===== config.mk =====
export PLATFORM = ihp-sg13g2
export DESIGN_NAME = mem_lsu
export DESIGN_NICKNAME = d
export VERILOG_FILES = /design/src/rtl/mem_lsu.sv
export SDC_FILE = /design/constraint.sdc
export NUM_CORES = 1
export LEC_CHECK = 0
export BUFFER_PORTS_ARGS = -buffer_cell sg13g2_buf_4
export CAP_MARGIN = 20
export CORE_MARGIN = 35
export CORE_UTILIZATION = 51
export CTS_BUF_LIST = sg13g2_buf_2 sg13g2_buf_4 sg13g2_buf_8
export CTS_CLUSTER_SIZE = 6
export DETAILED_ROUTE_END_ITERATION = 7
export HOLD_SLACK_MARGIN = 0.02
export PLACE_DENSITY = 0.76
export SLEW_MARGIN = 20
export SYNTH_ARGS = -nofsm -noshare
export SYNTH_HDL_FRONTEND = slang
export SYNTH_SLANG_ARGS = --single-unit

===== constraint.sdc =====
create_clock -name i_clk -period 1.1 [get_ports i_clk]
set_input_delay 0.11 -clock i_clk [delete_from_list [all_inputs] [get_ports i_clk]]
set_output_delay 0.11 -clock i_clk [all_outputs]
set_load 0.05 [all_outputs]

===== src/rtl/mem_lsu.sv =====
// MEM-stage load/store initiator: turns byte/half/word requests into word-addressed
// RAM accesses, splitting boundary-straddling accesses in two and merging load data.
module mem_lsu #(
    parameter int MEM_WORDS = 8192,
    parameter int ADDR_W    = $clog2(MEM_WORDS)
) (
    input  logic              i_clk,
    input  logic              i_reset_n,
    input  logic              i_req_valid,
    output logic              o_req_ready,
    input  logic [31:0]       i_addr,
    input  logic [31:0]       i_wdata,
    input  logic [1:0]        i_size,
    input  logic              i_sign,
    input  logic              i_write,
    output logic              o_rsp_valid,
    output logic [31:0]       o_rdata,
    output logic              o_err,
    output logic              o_mem_en,
    output logic              o_mem_we,
    output logic [3:0]        o_mem_be,
    output logic [ADDR_W-1:0] o_mem_addr,
    output logic [31:0]       o_mem_wdata,
    input  logic [31:0]       i_mem_rdata
);

    localparam logic [31:0] MEM_WORDS_W = 32'(MEM_WORDS);

    typedef enum logic [2:0] {
        S_IDLE,
        S_FIRST,
        S_SECOND,
        S_DONE,
        S_ERR
    } state_t;

    state_t state_q, state_d;

    logic [ADDR_W-1:0] w0_q;
    logic [1:0]        off_q;
    logic [31:0]       wdata_q;
    logic [1:0]        size_q;
    logic              sign_q;
    logic              write_q;
    logic              split_q;
    logic [31:0]       lo_q;

    // Request decode, evaluated on the incoming request before acceptance
    logic [2:0]  req_nbytes;
    logic        req_split;
    logic [31:0] req_w0;
    logic [31:0] req_w1;
    logic        req_err;

    always_comb begin
        case (i_size)
            2'b00:   req_nbytes = 3'd1;
            2'b01:   req_nbytes = 3'd2;
            default: req_nbytes = 3'd4;
        endcase
        req_split = ({1'b0, i_addr[1:0]} + req_nbytes) > 3'd4;
        req_w0    = {2'b00, i_addr[31:2]};
        req_w1    = req_w0 + 32'd1;
        // Range is checked on the full index so out-of-range never aliases to low words
        req_err   = (i_size == 2'b11) || (req_w0 >= MEM_WORDS_W) ||
                    (req_split && (req_w1 >= MEM_WORDS_W));
    end

    // Lane placement of the latched request
    logic [3:0]  mask;
    logic [7:0]  be64;
    logic [31:0] wd_clean;
    logic [63:0] wd64;

    always_comb begin
        case (size_q)
            2'b00: begin
                mask     = 4'b0001;
                wd_clean = {24'h0, wdata_q[7:0]};
            end
            2'b01: begin
                mask     = 4'b0011;
                wd_clean = {16'h0, wdata_q[15:0]};
            end
            default: begin
                mask     = 4'b1111;
                wd_clean = wdata_q;
            end
        endcase
        be64 = {4'b0000, mask} << off_q;
        wd64 = {32'h0, wd_clean} << {off_q, 3'b000};
    end

    // Load merge: lo word is held from SECOND, hi (or only) word comes straight from RAM
    logic [63:0] merged;
    logic [31:0] ld_d;
    logic [31:0] ld_result;

    always_comb begin
        merged = split_q ? {i_mem_rdata, lo_q} : {32'h0, i_mem_rdata};
        ld_d   = merged[{off_q, 3'b000} +: 32];
        case (size_q)
            2'b00:   ld_result = sign_q ? {24'h0, ld_d[7:0]}
                                        : {{24{ld_d[7]}}, ld_d[7:0]};
            2'b01:   ld_result = sign_q ? {16'h0, ld_d[15:0]}
                                        : {{16{ld_d[15]}}, ld_d[15:0]};
            default: ld_result = ld_d;
        endcase
    end

    always_ff @(posedge i_clk or negedge i_reset_n) begin
        if (!i_reset_n) begin
            state_q <= S_IDLE;
            w0_q    <= '0;
            off_q   <= '0;
            wdata_q <= '0;
            size_q  <= '0;
            sign_q  <= 1'b0;
            write_q <= 1'b0;
            split_q <= 1'b0;
            lo_q    <= '0;
        end else begin
            state_q <= state_d;
            if (state_q == S_IDLE && i_req_valid) begin
                w0_q    <= i_addr[ADDR_W+1:2];
                off_q   <= i_addr[1:0];
                wdata_q <= i_wdata;
                size_q  <= i_size;
                sign_q  <= i_sign;
                write_q <= i_write;
                split_q <= req_split;
            end
            if (state_q == S_SECOND) begin
                lo_q <= i_mem_rdata;
            end
        end
    end

    always_comb begin
        state_d     = state_q;
        o_req_ready = 1'b0;
        o_rsp_valid = 1'b0;
        o_rdata     = '0;
        o_err       = 1'b0;
        o_mem_en    = 1'b0;
        o_mem_we    = 1'b0;
        o_mem_be    = '0;
        o_mem_addr  = '0;
        o_mem_wdata = '0;
        case (state_q)
            S_IDLE: begin
                o_req_ready = 1'b1;
                if (i_req_valid) begin
                    state_d = req_err ? S_ERR : S_FIRST;
                end
            end
            S_FIRST: begin
                o_mem_en   = 1'b1;
                o_mem_we   = write_q;
                o_mem_addr = w0_q;
                if (write_q) begin
                    o_mem_be    = be64[3:0];
                    o_mem_wdata = wd64[31:0];
                end
                state_d = split_q ? S_SECOND : S_DONE;
            end
            S_SECOND: begin
                o_mem_en   = 1'b1;
                o_mem_we   = write_q;
                o_mem_addr = w0_q + ADDR_W'(1);
                if (write_q) begin
                    o_mem_be    = be64[7:4];
                    o_mem_wdata = wd64[63:32];
                end
                state_d = S_DONE;
            end
            S_DONE: begin
                o_rsp_valid = 1'b1;
                o_rdata     = write_q ? 32'h0 : ld_result;
                state_d     = S_IDLE;
            end
            S_ERR: begin
                o_rsp_valid = 1'b1;
                o_err       = 1'b1;
                state_d     = S_IDLE;
            end
            default: state_d = S_IDLE;
        endcase
    end

endmodule


==> results of run 1 <==
==> power by group through the flow <==
stage,clock network (W),logic (W),registers (W)
final,0.00221,0.00308,0.00484
after global placement,0,0.00231,0.00482
after detailed placement,0,0.00238,0.00483
after floorplan,0,0.00170,0.00476
after global routing,0.00234,0.00322,0.00487
after CTS,0.00218,0.00278,0.00481
==> metrics by stage <==
step / area, um2 / power, W / hold WS [ns] / setup TNS [ns] / std cells
finish: 18900 / 0.0101 / 0.0642 / -55.60 / 1117
global route: 18900 / 0.0104 / 0.0306 / -66.21 / 1117
CTS: 17700 / 0.00977 / 0.0464 / -30.37 / 1085
detailed placement: 15700 / 0.00721 / 0.305 / -16.47 / 1029
global placement: 15700 / 0.00713 / 0.306 / -10.67 / 1028
floorplan: 12200 / 0.00646 / 0.207 / -9.94 / 718
==> cell families (layout without fill, tap and decap cells) <==
group / Yosys count / in the layout / synth area share [%]
buffers and inverters: 84 / 483 / 8.97
and+or+nand+nor: 246 / 246 / 18.0
AOI/OAI and AO/OA: 159 / 159 / 13.2
DFF: 87 / 87 / 36.4
xor gates and xnor gates: 4 / 4 / 0.496
muxes: 138 / 138 / 22.9
==> repair_timing <==
item	CTS	global route
hold endpoints to repair	0	0
pin swaps	74	35
gates resized for setup	170	91
setup endpoints to repair	152	159
setup buffers	26	37
==> state kept, by name, indices dropped and copies added (netlist names) <==
register  count
lo_q         32
off_q         2
sign_q        1
size_q        2
split_q       1
state_q       3
w0_q         13
wdata_q      32
write_q       1
==> placed cells by master (no fill, tap or decap), drive strengths merged <==
master / netlist / layout
or4: 1 / 1
mux2: 129 / 129
nand3: 23 / 23
nand2: 108 / 108
nand2b: 13 / 13
nor2: 38 / 38
nor3: 20 / 20
nand4: 5 / 5
mux4: 9 / 9
nor4: 5 / 5
buf: 65 / 455
a21oi: 24 / 24
xnor2: 1 / 1
xor2: 3 / 3
nor2b: 23 / 23
a22oi: 51 / 51
o21ai: 81 / 81
dfrbpq: 87 / 87
or2: 2 / 2
inv: 19 / 28
and2: 3 / 3
and4: 4 / 4
a21o: 3 / 3
nand3b: 1 / 1
==> area by class of cell <==
class,instances,share of cell area (%)
sequential,87,22.6
timing repair buffer,432,38.2
inverter,19,0.709
clock inverter,9,0.259
clock buffer,23,2.41
multi-input combinational,547,35.9
==> layer usage <==
metal	GRT usage, %	up-vias
Metal1	-	3426
Metal2	23.7	3629
Metal3	15.7	554
Metal4	0.417	18
Metal5	0	-
==> worst max-delay path by stage <==
stage               startpoint              end  slack, ns  depth (start not counted)
floorplan              w0_q[0]    o_mem_addr[7]      -0.20                          7
global placement      off_q[0]      o_rdata[21]      -0.19                          9
detailed placement    off_q[0]      o_rdata[13]      -0.27                          9
CTS                 state_q[0]      o_rdata[25]      -0.42                          8
global route          off_q[0]      o_rdata[28]      -0.60                          9
finish              state_q[0]  o_mem_wdata[21]      -0.51                         10
==> worst max-delay path, stage by stage, from the launching register on <==
cell      delay, ns
dfrbpq_2       0.19
buf_8          0.08
buf_16         0.07
nor2_2         0.06
nand3_1        0.10
buf_4          0.11
nor3_2         0.13
buf_2          0.14
nand2_1        0.09
o21ai_1        0.10
buf_4          0.19
==> metrics.txt, run 1 <==
final setup fails 168; Final Max Tran Viols 0; WL per Instance roughly 38 um; Worst Path Max Fanout 4; P&R area growth vs syn 61.6%; dpl hpwl 28,700 um; Crit path required time 0.99 ns; FF-to-FF setup slack -0.43 ns; worst hold path endpoint wdata_q[19]; hold path startpoint i_wdata[19]; max_cap viols 0; Post-DRT Antenna Nets 0; DR top layer Metal5; status complete, but fails checks; Psw 0.00255 W; Hold Vio Cnt, Final 0; Clk pwr share a little over a fifth; die width 222 um; syn_nets 821; number of inserted diodes 0; Hold Buf Count CTS 0; Layout Nets 1,207; chip height 222 um; Arrival @ worst endpoint 1.50 ns; Tot GR Track Use 9.74%; top_reg_cell synth dfrbpq_1; Sw Ratio 25.2%; Synth cell types 37; max-fanout violation count 1; CTS tree done; failing checks max-fanout violations, negative setup slack; drt total wl approximately 42,000 um; min Tclk post-route 1.61 ns; Vias/cell 6.83; fmax 620 MHz; wl on Metal2 20,200 um; Comb power frac between 30% and 40%; leakage 477 nW; worst-skew pair later-pin latency roughly 0.24 ns; Hold Path Depth 2; reg2reg end wdata_q[28]; port bufs 188; Sequential Power Share 47.8%; Reg-to-Reg Start state_q[0]; Final Wtd Congestion 0.617; setup slack after layout -0.512 ns; Slew @ Worst Pin 0.245 ns; multi-input logic area 6790 um2; fin util about 85%; H-tree depth 4; Pwr Density 535 nW/um2; initial antenna violation count 0; synthesized area 11,700 um2; most frequent cell after synthesis mux2_1; #FFs+latches synth 87; share of cells above drive strength 1 40.9%; synth top area cells dfrbpq_1 36%, mux2_1 20%, nand2_1 6.6%; Clock Root Buffer buf_8; WL Metal4 3890 um; # fillers 624; Starting DRT DRC Count about 830; Crit. End Element output pin; dpl ws -0.265 ns; row count 39; vias post-DR about 7,600; Ys Warns 1; drt drc 0; Sequential Area 4270 um2; max-slew headroom at the worst pin 90.2%; TritonCTS Buffers 17; grt total ovfl 0; clk slew on worst S/H paths 0.03 ns; DR pass1 iterations 5; CORE AREA between 20,000 and 25,000 um2; critical path class register to output pin; WL Metal3 17,900 um; Initial Utilization 52.6%; die footprint 49,100 um2; largest net degree at the start of global routing 17; Clock Path Buffers 2; RSZ-0062 raised after global routing true; Critical Path Start Type register; post-synth top area share between 30% and 40%; Worst VDD drop 0.0117 V; leading area contributor after synthesis dfrbpq_1; Post-Syn Instances 718; # IOs 189; TritonCTS Sinks 87; # Taps 0; syn_area_per_cell 16.3 um2; vias in the first global route 7,211; R2R depth 14; first-pass GRT wire length around 54,000 um; Tcrit/Tclk final 147%; Pint 0.00758 W; Max Clock Skew 0.00564 ns; commonest cells in the netlist 128 x mux2_1, 106 x nand2_1, 87 x dfrbpq_1; HP Class input pin to register; post-synthesis sequential area ratio 36.4%
Power figures use the tool's default switching activity.
==> run 2: changes to the inputs <==
--- a/config.mk
+++ b/config.mk
@@ -10,10 +10,10 @@
 export CORE_MARGIN = 35
 export CORE_UTILIZATION = 51
 export CTS_BUF_LIST = sg13g2_buf_2 sg13g2_buf_4 sg13g2_buf_8
-export CTS_CLUSTER_SIZE = 6
+export CTS_CLUSTER_SIZE = 4
 export DETAILED_ROUTE_END_ITERATION = 7
 export HOLD_SLACK_MARGIN = 0.02
-export PLACE_DENSITY = 0.76
+export PLACE_DENSITY = 0.91
 export SLEW_MARGIN = 20
 export SYNTH_ARGS = -nofsm -noshare
 export SYNTH_HDL_FRONTEND = slang
==> run 2 against run 1 <==
Net effect: the flow still finishes with violations (max-fanout violations, negative setup slack); register-to-register slack improved by 0.29 ns; first-iteration DRC count up 17%; largest cell class is now multi-input gates; critical endpoint is now o_mem_wdata[1]; setup slack got worse by 0.11 ns.
==> metrics.txt, run 2 (synthesis gave the netlist of run 1 again) <==
WL Metal3 18,900 um (+5.7%); Slew @ Worst Pin 0.260 ns (+0.0145 ns); Post-DRT Antenna Nets 0 (unchanged); max-fanout violation count 1 (unchanged); Crit. End Element output pin; Layout Nets 1,201 (-0.50%); HP Class input pin to register; Clock Root Buffer buf_8; R2R depth 9 (-5); Crit path required time 0.99 ns (about the same); Vias/cell 7.42 (+8.7%); min Tclk post-route 1.72 ns (+0.109 ns); leakage 494 nW (+3.8%); CORE AREA 22,300 um2 (unchanged); Hold Path Depth 2 (unchanged); critical path class register to output pin; share of cells above drive strength 1 42.7% (+1.8 points); Most Frequent Cell on Critical Path buf_4; number of inserted diodes 0 (unchanged); clk slew on worst S/H paths 0.04 ns (about the same); hold slack final 0.0624 ns (-0.00179 ns); worst-skew pair later-pin latency 0.24 ns (about the same); most frequent cells in the layout 157 x buf_4, 128 x mux2_1, 113 x buf_8; final instance area 18,400 um2 (-2.8%); RSZ-0062 raised after global routing true; TritonCTS Buffers 17 (unchanged); Tot GR Track Use 10.6% (+0.90 points); # IOs 189 (unchanged); initial antenna violation count 0 (unchanged); vias post-DR 8,243 (+8.1%); dpl hpwl 28,400 um (-0.95%); Clock Path Buffers 2 (unchanged); drt total wl 47,200 um (+12%); P&R area growth vs syn 57.0%; max_cap viols 0 (unchanged); # Taps 0 (unchanged); final setup fails 111 (-34%); port bufs 188 (unchanged); DR pass1 iterations 5 (unchanged); Final Power 0.0103 W (+1.9%); max-slew headroom at the worst pin 89.6% (-0.58 points); Arrival @ worst endpoint 1.61 ns (+0.11 ns); setup slack after layout -0.621 ns (-0.109 ns); Tcrit/Tclk final 156% (+9.9 points); Critical Path Start Type register; drt drc 0 (unchanged); vias in the first global route 7,153 (-0.80%); WL Metal4 7100 um (+82%); fmax 581 MHz (-6.3%); WL per Instance 42.5 um (+13%); Slowest cell on crit path nor2b_2; first-pass GRT wire length 58,000 um (+6.7%); Worst VDD drop 0.00799 V (-32%); largest net degree at the start of global routing 17 (unchanged); TritonCTS Sinks 87 (unchanged); Worst path max stage delay 0.19 ns (about the same); status complete, but fails checks; grt total ovfl 0 (unchanged); Initial Utilization 52.6% (unchanged); chip height 222 um (unchanged); row count 39 (unchanged); Final Wtd Congestion 0.610 (-1.1%); Starting DRT DRC Count 976 (+17%); die footprint 49,100 um2 (unchanged); worst-path cell chain nor2b_2, buf_1, nand3b_1, buf_4, nor3_2, buf_2, nand2_1, o21ai_1, buf_4; CTS tree done; Hold Vio Cnt, Final 0 (unchanged); Regs by FF count lo_q: 32 flops, wdata_q: 32 flops, w0_q: 13 flops; die width 222 um (unchanged); Max Clock Skew 0.00938 ns (+0.00374 ns); Worst Path Max Fanout 4 (unchanged); wl on Metal2 20,900 um (+3.5%); Pwr Density 561 nW/um2 (+4.9%); Hold Buf Count CTS 0 (unchanged); Final Max Tran Viols 0 (unchanged); failing checks max-fanout violations, negative setup slack; commonest non-fill, non-tap cell in the layout buf_4; post-placement cell area 15,600 um2 (-0.79%); H-tree depth 4 (unchanged)
==> run 2: cell types whose count changed in the layout (fill, tap and decap cells not counted), sizes merged <==
| cell | delta |
|---|---|
| buf | -6 |
==> run 2: stage by stage <==
stage                     utilization (%)  setup slack [ns]  instances  setup TNS [ns]
after floorplan                         -            -0.199        718           -9.94
after global placement               69.9            -0.167       1023           -8.86
after detailed placement             69.9            -0.199       1023          -11.81
after CTS                            78.1            -0.430       1078          -26.05
after global routing                 82.5            -0.677       1111          -45.51
final                                82.5            -0.621       1111          -38.49
==> run 2: report_power, final <==
| part | internal [W] | total [W] | switching [W] |
|---|---|---|---|
| Sequential | 0.00461 | 0.00485 | 0.000247 |
| Clock | 0.00126 | 0.00222 | 0.000962 |
| Combinational | 0.00175 | 0.00326 | 0.00151 |
==> run 2: what timing repair did <==
item | in CTS | in global routing
endpoints found under the hold margin | 0 | 0
resized for setup | 156 | 97
setup buffers | 28 | 38
endpoints found under the setup margin | 137 | 132
cloned | 0 | 0
pin swaps | 70 | 88
==> run 2: worst paths after layout <==
path,from,end,slack [ns]
max,state_q[0],o_mem_wdata[1],-0.62
min,i_write,write_q,0.06
max reg2reg,state_q[0],state_q[0],-0.14
min reg2reg,wdata_q[13],wdata_q[13],0.32
max in group asynchronous,i_reset_n,lo_q[1],0.53
min in group asynchronous,i_reset_n,wdata_q[23],0.19
==> run 2: worst max-delay path: cells and delay by family (launching register included) <==
kind,cells,cell delay [ns]
flip-flops,1,0.18
buffers and inverters,4,0.59
AO/OA/AOI/OAI,1,0.08
AND/OR/NAND/NOR,4,0.52
==> run 2: area by class of cell <==
class                   instances  area [um2]
clock buffers                  23         455
inverters                      19         136
fillers                       665        3890
clock inverters                 9        49.0
repair buffers                426        6640
flip-flops and latches         87        4280
multi-input cells             547        6840
==> run 2: routing by layer <==
metal,track usage (%),up-vias,share of wire (%)
Metal3,15.9,848,40
Metal1,-,3405,-
Metal2,26.1,3935,44
Metal5,0,-,0.50
Metal4,1.88,55,15
==> run 3: changes to the inputs <==
--- a/config.mk
+++ b/config.mk
@@ -14,6 +14,7 @@
 export DETAILED_ROUTE_END_ITERATION = 7
 export HOLD_SLACK_MARGIN = 0.02
 export PLACE_DENSITY = 0.91
+export RECOVER_POWER = 50
 export SLEW_MARGIN = 20
 export SYNTH_ARGS = -nofsm -noshare
 export SYNTH_HDL_FRONTEND = slang
==> run 3 against run 2 <==
Net effect: the run still ends with max-fanout violations, negative setup slack unresolved; clock skew down 0.00076 ns; sequential share of layout area increased by 0.051 points; first-iteration DRC count is 4.6% lower; count of clock-buffer cells in the layout unchanged; sequential power hardly changed.
==> metrics.txt, run 3 (synthesis gave the netlist of run 1 again) <==
clk slew on worst S/H paths 0.04 ns (about the same); chip height 222 um (unchanged); dpl hpwl 28,400 um (unchanged); Arrival @ worst endpoint 1.60 ns (about the same); fmax 586 MHz (+0.78%); max-slew headroom at the worst pin 89.6% (about the same); TritonCTS Sinks 87 (unchanged); fin cells 1,111 (unchanged); CTS tree done; wl on Metal2 20,800 um (-0.49%); min Tclk post-route 1.71 ns (-0.0134 ns); Worst Path Max Fanout 5 (+1); Sequential Area 4280 um2 (unchanged); grt total ovfl 0 (unchanged); dpl ws -0.199 ns (unchanged); Final Max Tran Viols 0 (unchanged); share of cells above drive strength 1 41.9% (-0.72 points); Initial Utilization 52.6% (unchanged); most frequent cells in the layout 155 x buf_4, 128 x mux2_1, 117 x buf_1; WL Metal4 7190 um (+1.2%); HP Class input pin to register; Tcrit/Tclk final 155% (-1.2 points); Final Power 0.0103 W (-0.16%); Hold Vio Cnt, Final 0 (unchanged); Layout Nets 1,201 (unchanged); Critical Path Start Type register; drt total wl 47,200 um (about the same); fin util 82.4% (-0.18 points); placed cells 1,023 (unchanged); vias post-DR 8,202 (-0.50%); Tot GR Track Use 10.6% (unchanged); WL per Instance 42.5 um (about the same); hold slack final 0.0630 ns (+0.000564 ns); Worst VDD drop 0.00797 V (-0.21%); Clock Root Buffer buf_8; Post-DRT Antenna Nets 0 (unchanged); commonest non-fill, non-tap cell in the layout buf_4; Crit path required time 0.99 ns (about the same); setup slack after layout -0.608 ns (+0.0134 ns); Crit. End Element output pin; port bufs 188 (unchanged); final setup fails 110 (-0.90%); worst-skew pair later-pin latency 0.24 ns (about the same); multi-input logic area 6840 um2 (unchanged); RSZ-0062 raised after global routing true; max_cap viols 0 (unchanged); drt drc 0 (unchanged); # Taps 0 (unchanged); # fillers 671 (+0.90%); critical path class register to output pin; WL Metal3 19,000 um (about the same); largest net degree at the start of global routing 17 (unchanged); initial antenna violation count 0 (unchanged); number of inserted diodes 0 (unchanged); Slew @ Worst Pin 0.260 ns (+0.0000591 ns); Hold Buf Count CTS 0 (unchanged); die footprint 49,100 um2 (unchanged); P&R area growth vs syn 56.7%; max-fanout violation count 1 (unchanged); DR pass1 iterations 5 (unchanged); # IOs 189 (unchanged); Vias/cell 7.38 (-0.50%); first-pass GRT wire length 58,000 um (unchanged); CORE AREA 22,300 um2 (unchanged); Max Clock Skew 0.00863 ns (-0.000756 ns); vias in the first global route 7,153 (unchanged); TritonCTS Buffers 17 (unchanged); Regs by FF count lo_q: 32 flops, wdata_q: 32 flops, w0_q: 13 flops; leakage 495 nW (about the same); status complete, but fails checks; H-tree depth 4 (unchanged); Final Wtd Congestion 0.610 (unchanged); Clock Path Buffers 2 (unchanged); Pwr Density 562 nW/um2 (about the same); die width 222 um (unchanged); Starting DRT DRC Count 931 (-4.6%); row count 39 (unchanged); failing checks max-fanout violations, negative setup slack
[run 3: layout make-up]
| cell class | instances | area share, % |
|---|---|---|
| Clock buffer | 23 | 2.48 |
| Clock inverter | 9 | 0.267 |
| Sequential cell | 87 | 23.3 |
| Timing Repair Buffer | 426 | 36.0 |
| Inverter | 19 | 0.741 |
| Multi-Input combinational cell | 547 | 37.3 |
[run 3: per-stage QoR]
step / area (um2) / setup TNS (ns)
floorplan: 12200 / -9.94
global placement: 15600 / -8.86
detailed placement: 15600 / -11.81
CTS: 17400 / -26.05
global route: 18400 / -45.51
finish: 18400 / -38.22
[run 3: per-layer routing]
layer   global-route usage [%]  part of all wire [%]  vias to the layer above
Metal3                    15.9                    40                      820
Metal5                       0                  0.53                        -
Metal2                    26.1                    44                     3920
Metal4                    1.88                    15                       57
Metal1                       -                     -                     3405
[run 3: timing repair]
item,CTS,global route
hold endpoints to repair,0,0
setup endpoints to repair,137,132
pin swaps,70,88
gates cloned,0,0
setup buffers,28,38
gates resized for setup,156,97
[run 3: worst max-delay path, stage by stage, from the launching register on]
cell,delay (ns)
dfrbpq_2,0.18
nor2b_2,0.19
buf_1,0.12
nand3b_1,0.12
buf_4,0.12
nor3_2,0.14
buf_8,0.13
nand2_1,0.11
o21ai_1,0.08
buf_4,0.17
[run 3: worst paths after layout]
| kind | start | to | slack [ns] | depth (start not counted) |
|---|---|---|---|---|
| min in group asynchronous | i_reset_n | wdata_q[2] | 0.37 | 2 |
| worst max register to register | state_q[0] | state_q[0] | -0.14 | 9 |
| max in group asynchronous | i_reset_n | lo_q[12] | 0.03 | 4 |
| worst min-delay path | i_write | write_q | 0.06 | 2 |
| worst min register to register | wdata_q[13] | wdata_q[13] | 0.32 | 1 |
| worst max-delay path | state_q[0] | o_mem_wdata[7] | -0.61 | 9 |
[run 3: report_power, final]
group / switching [W] / total (W) / internal (W)
Sequential: 0.000246 / 0.00485 / 0.00460
Combinational: 0.00151 / 0.00325 / 0.00174
Clock: 0.000957 / 0.00221 / 0.00126
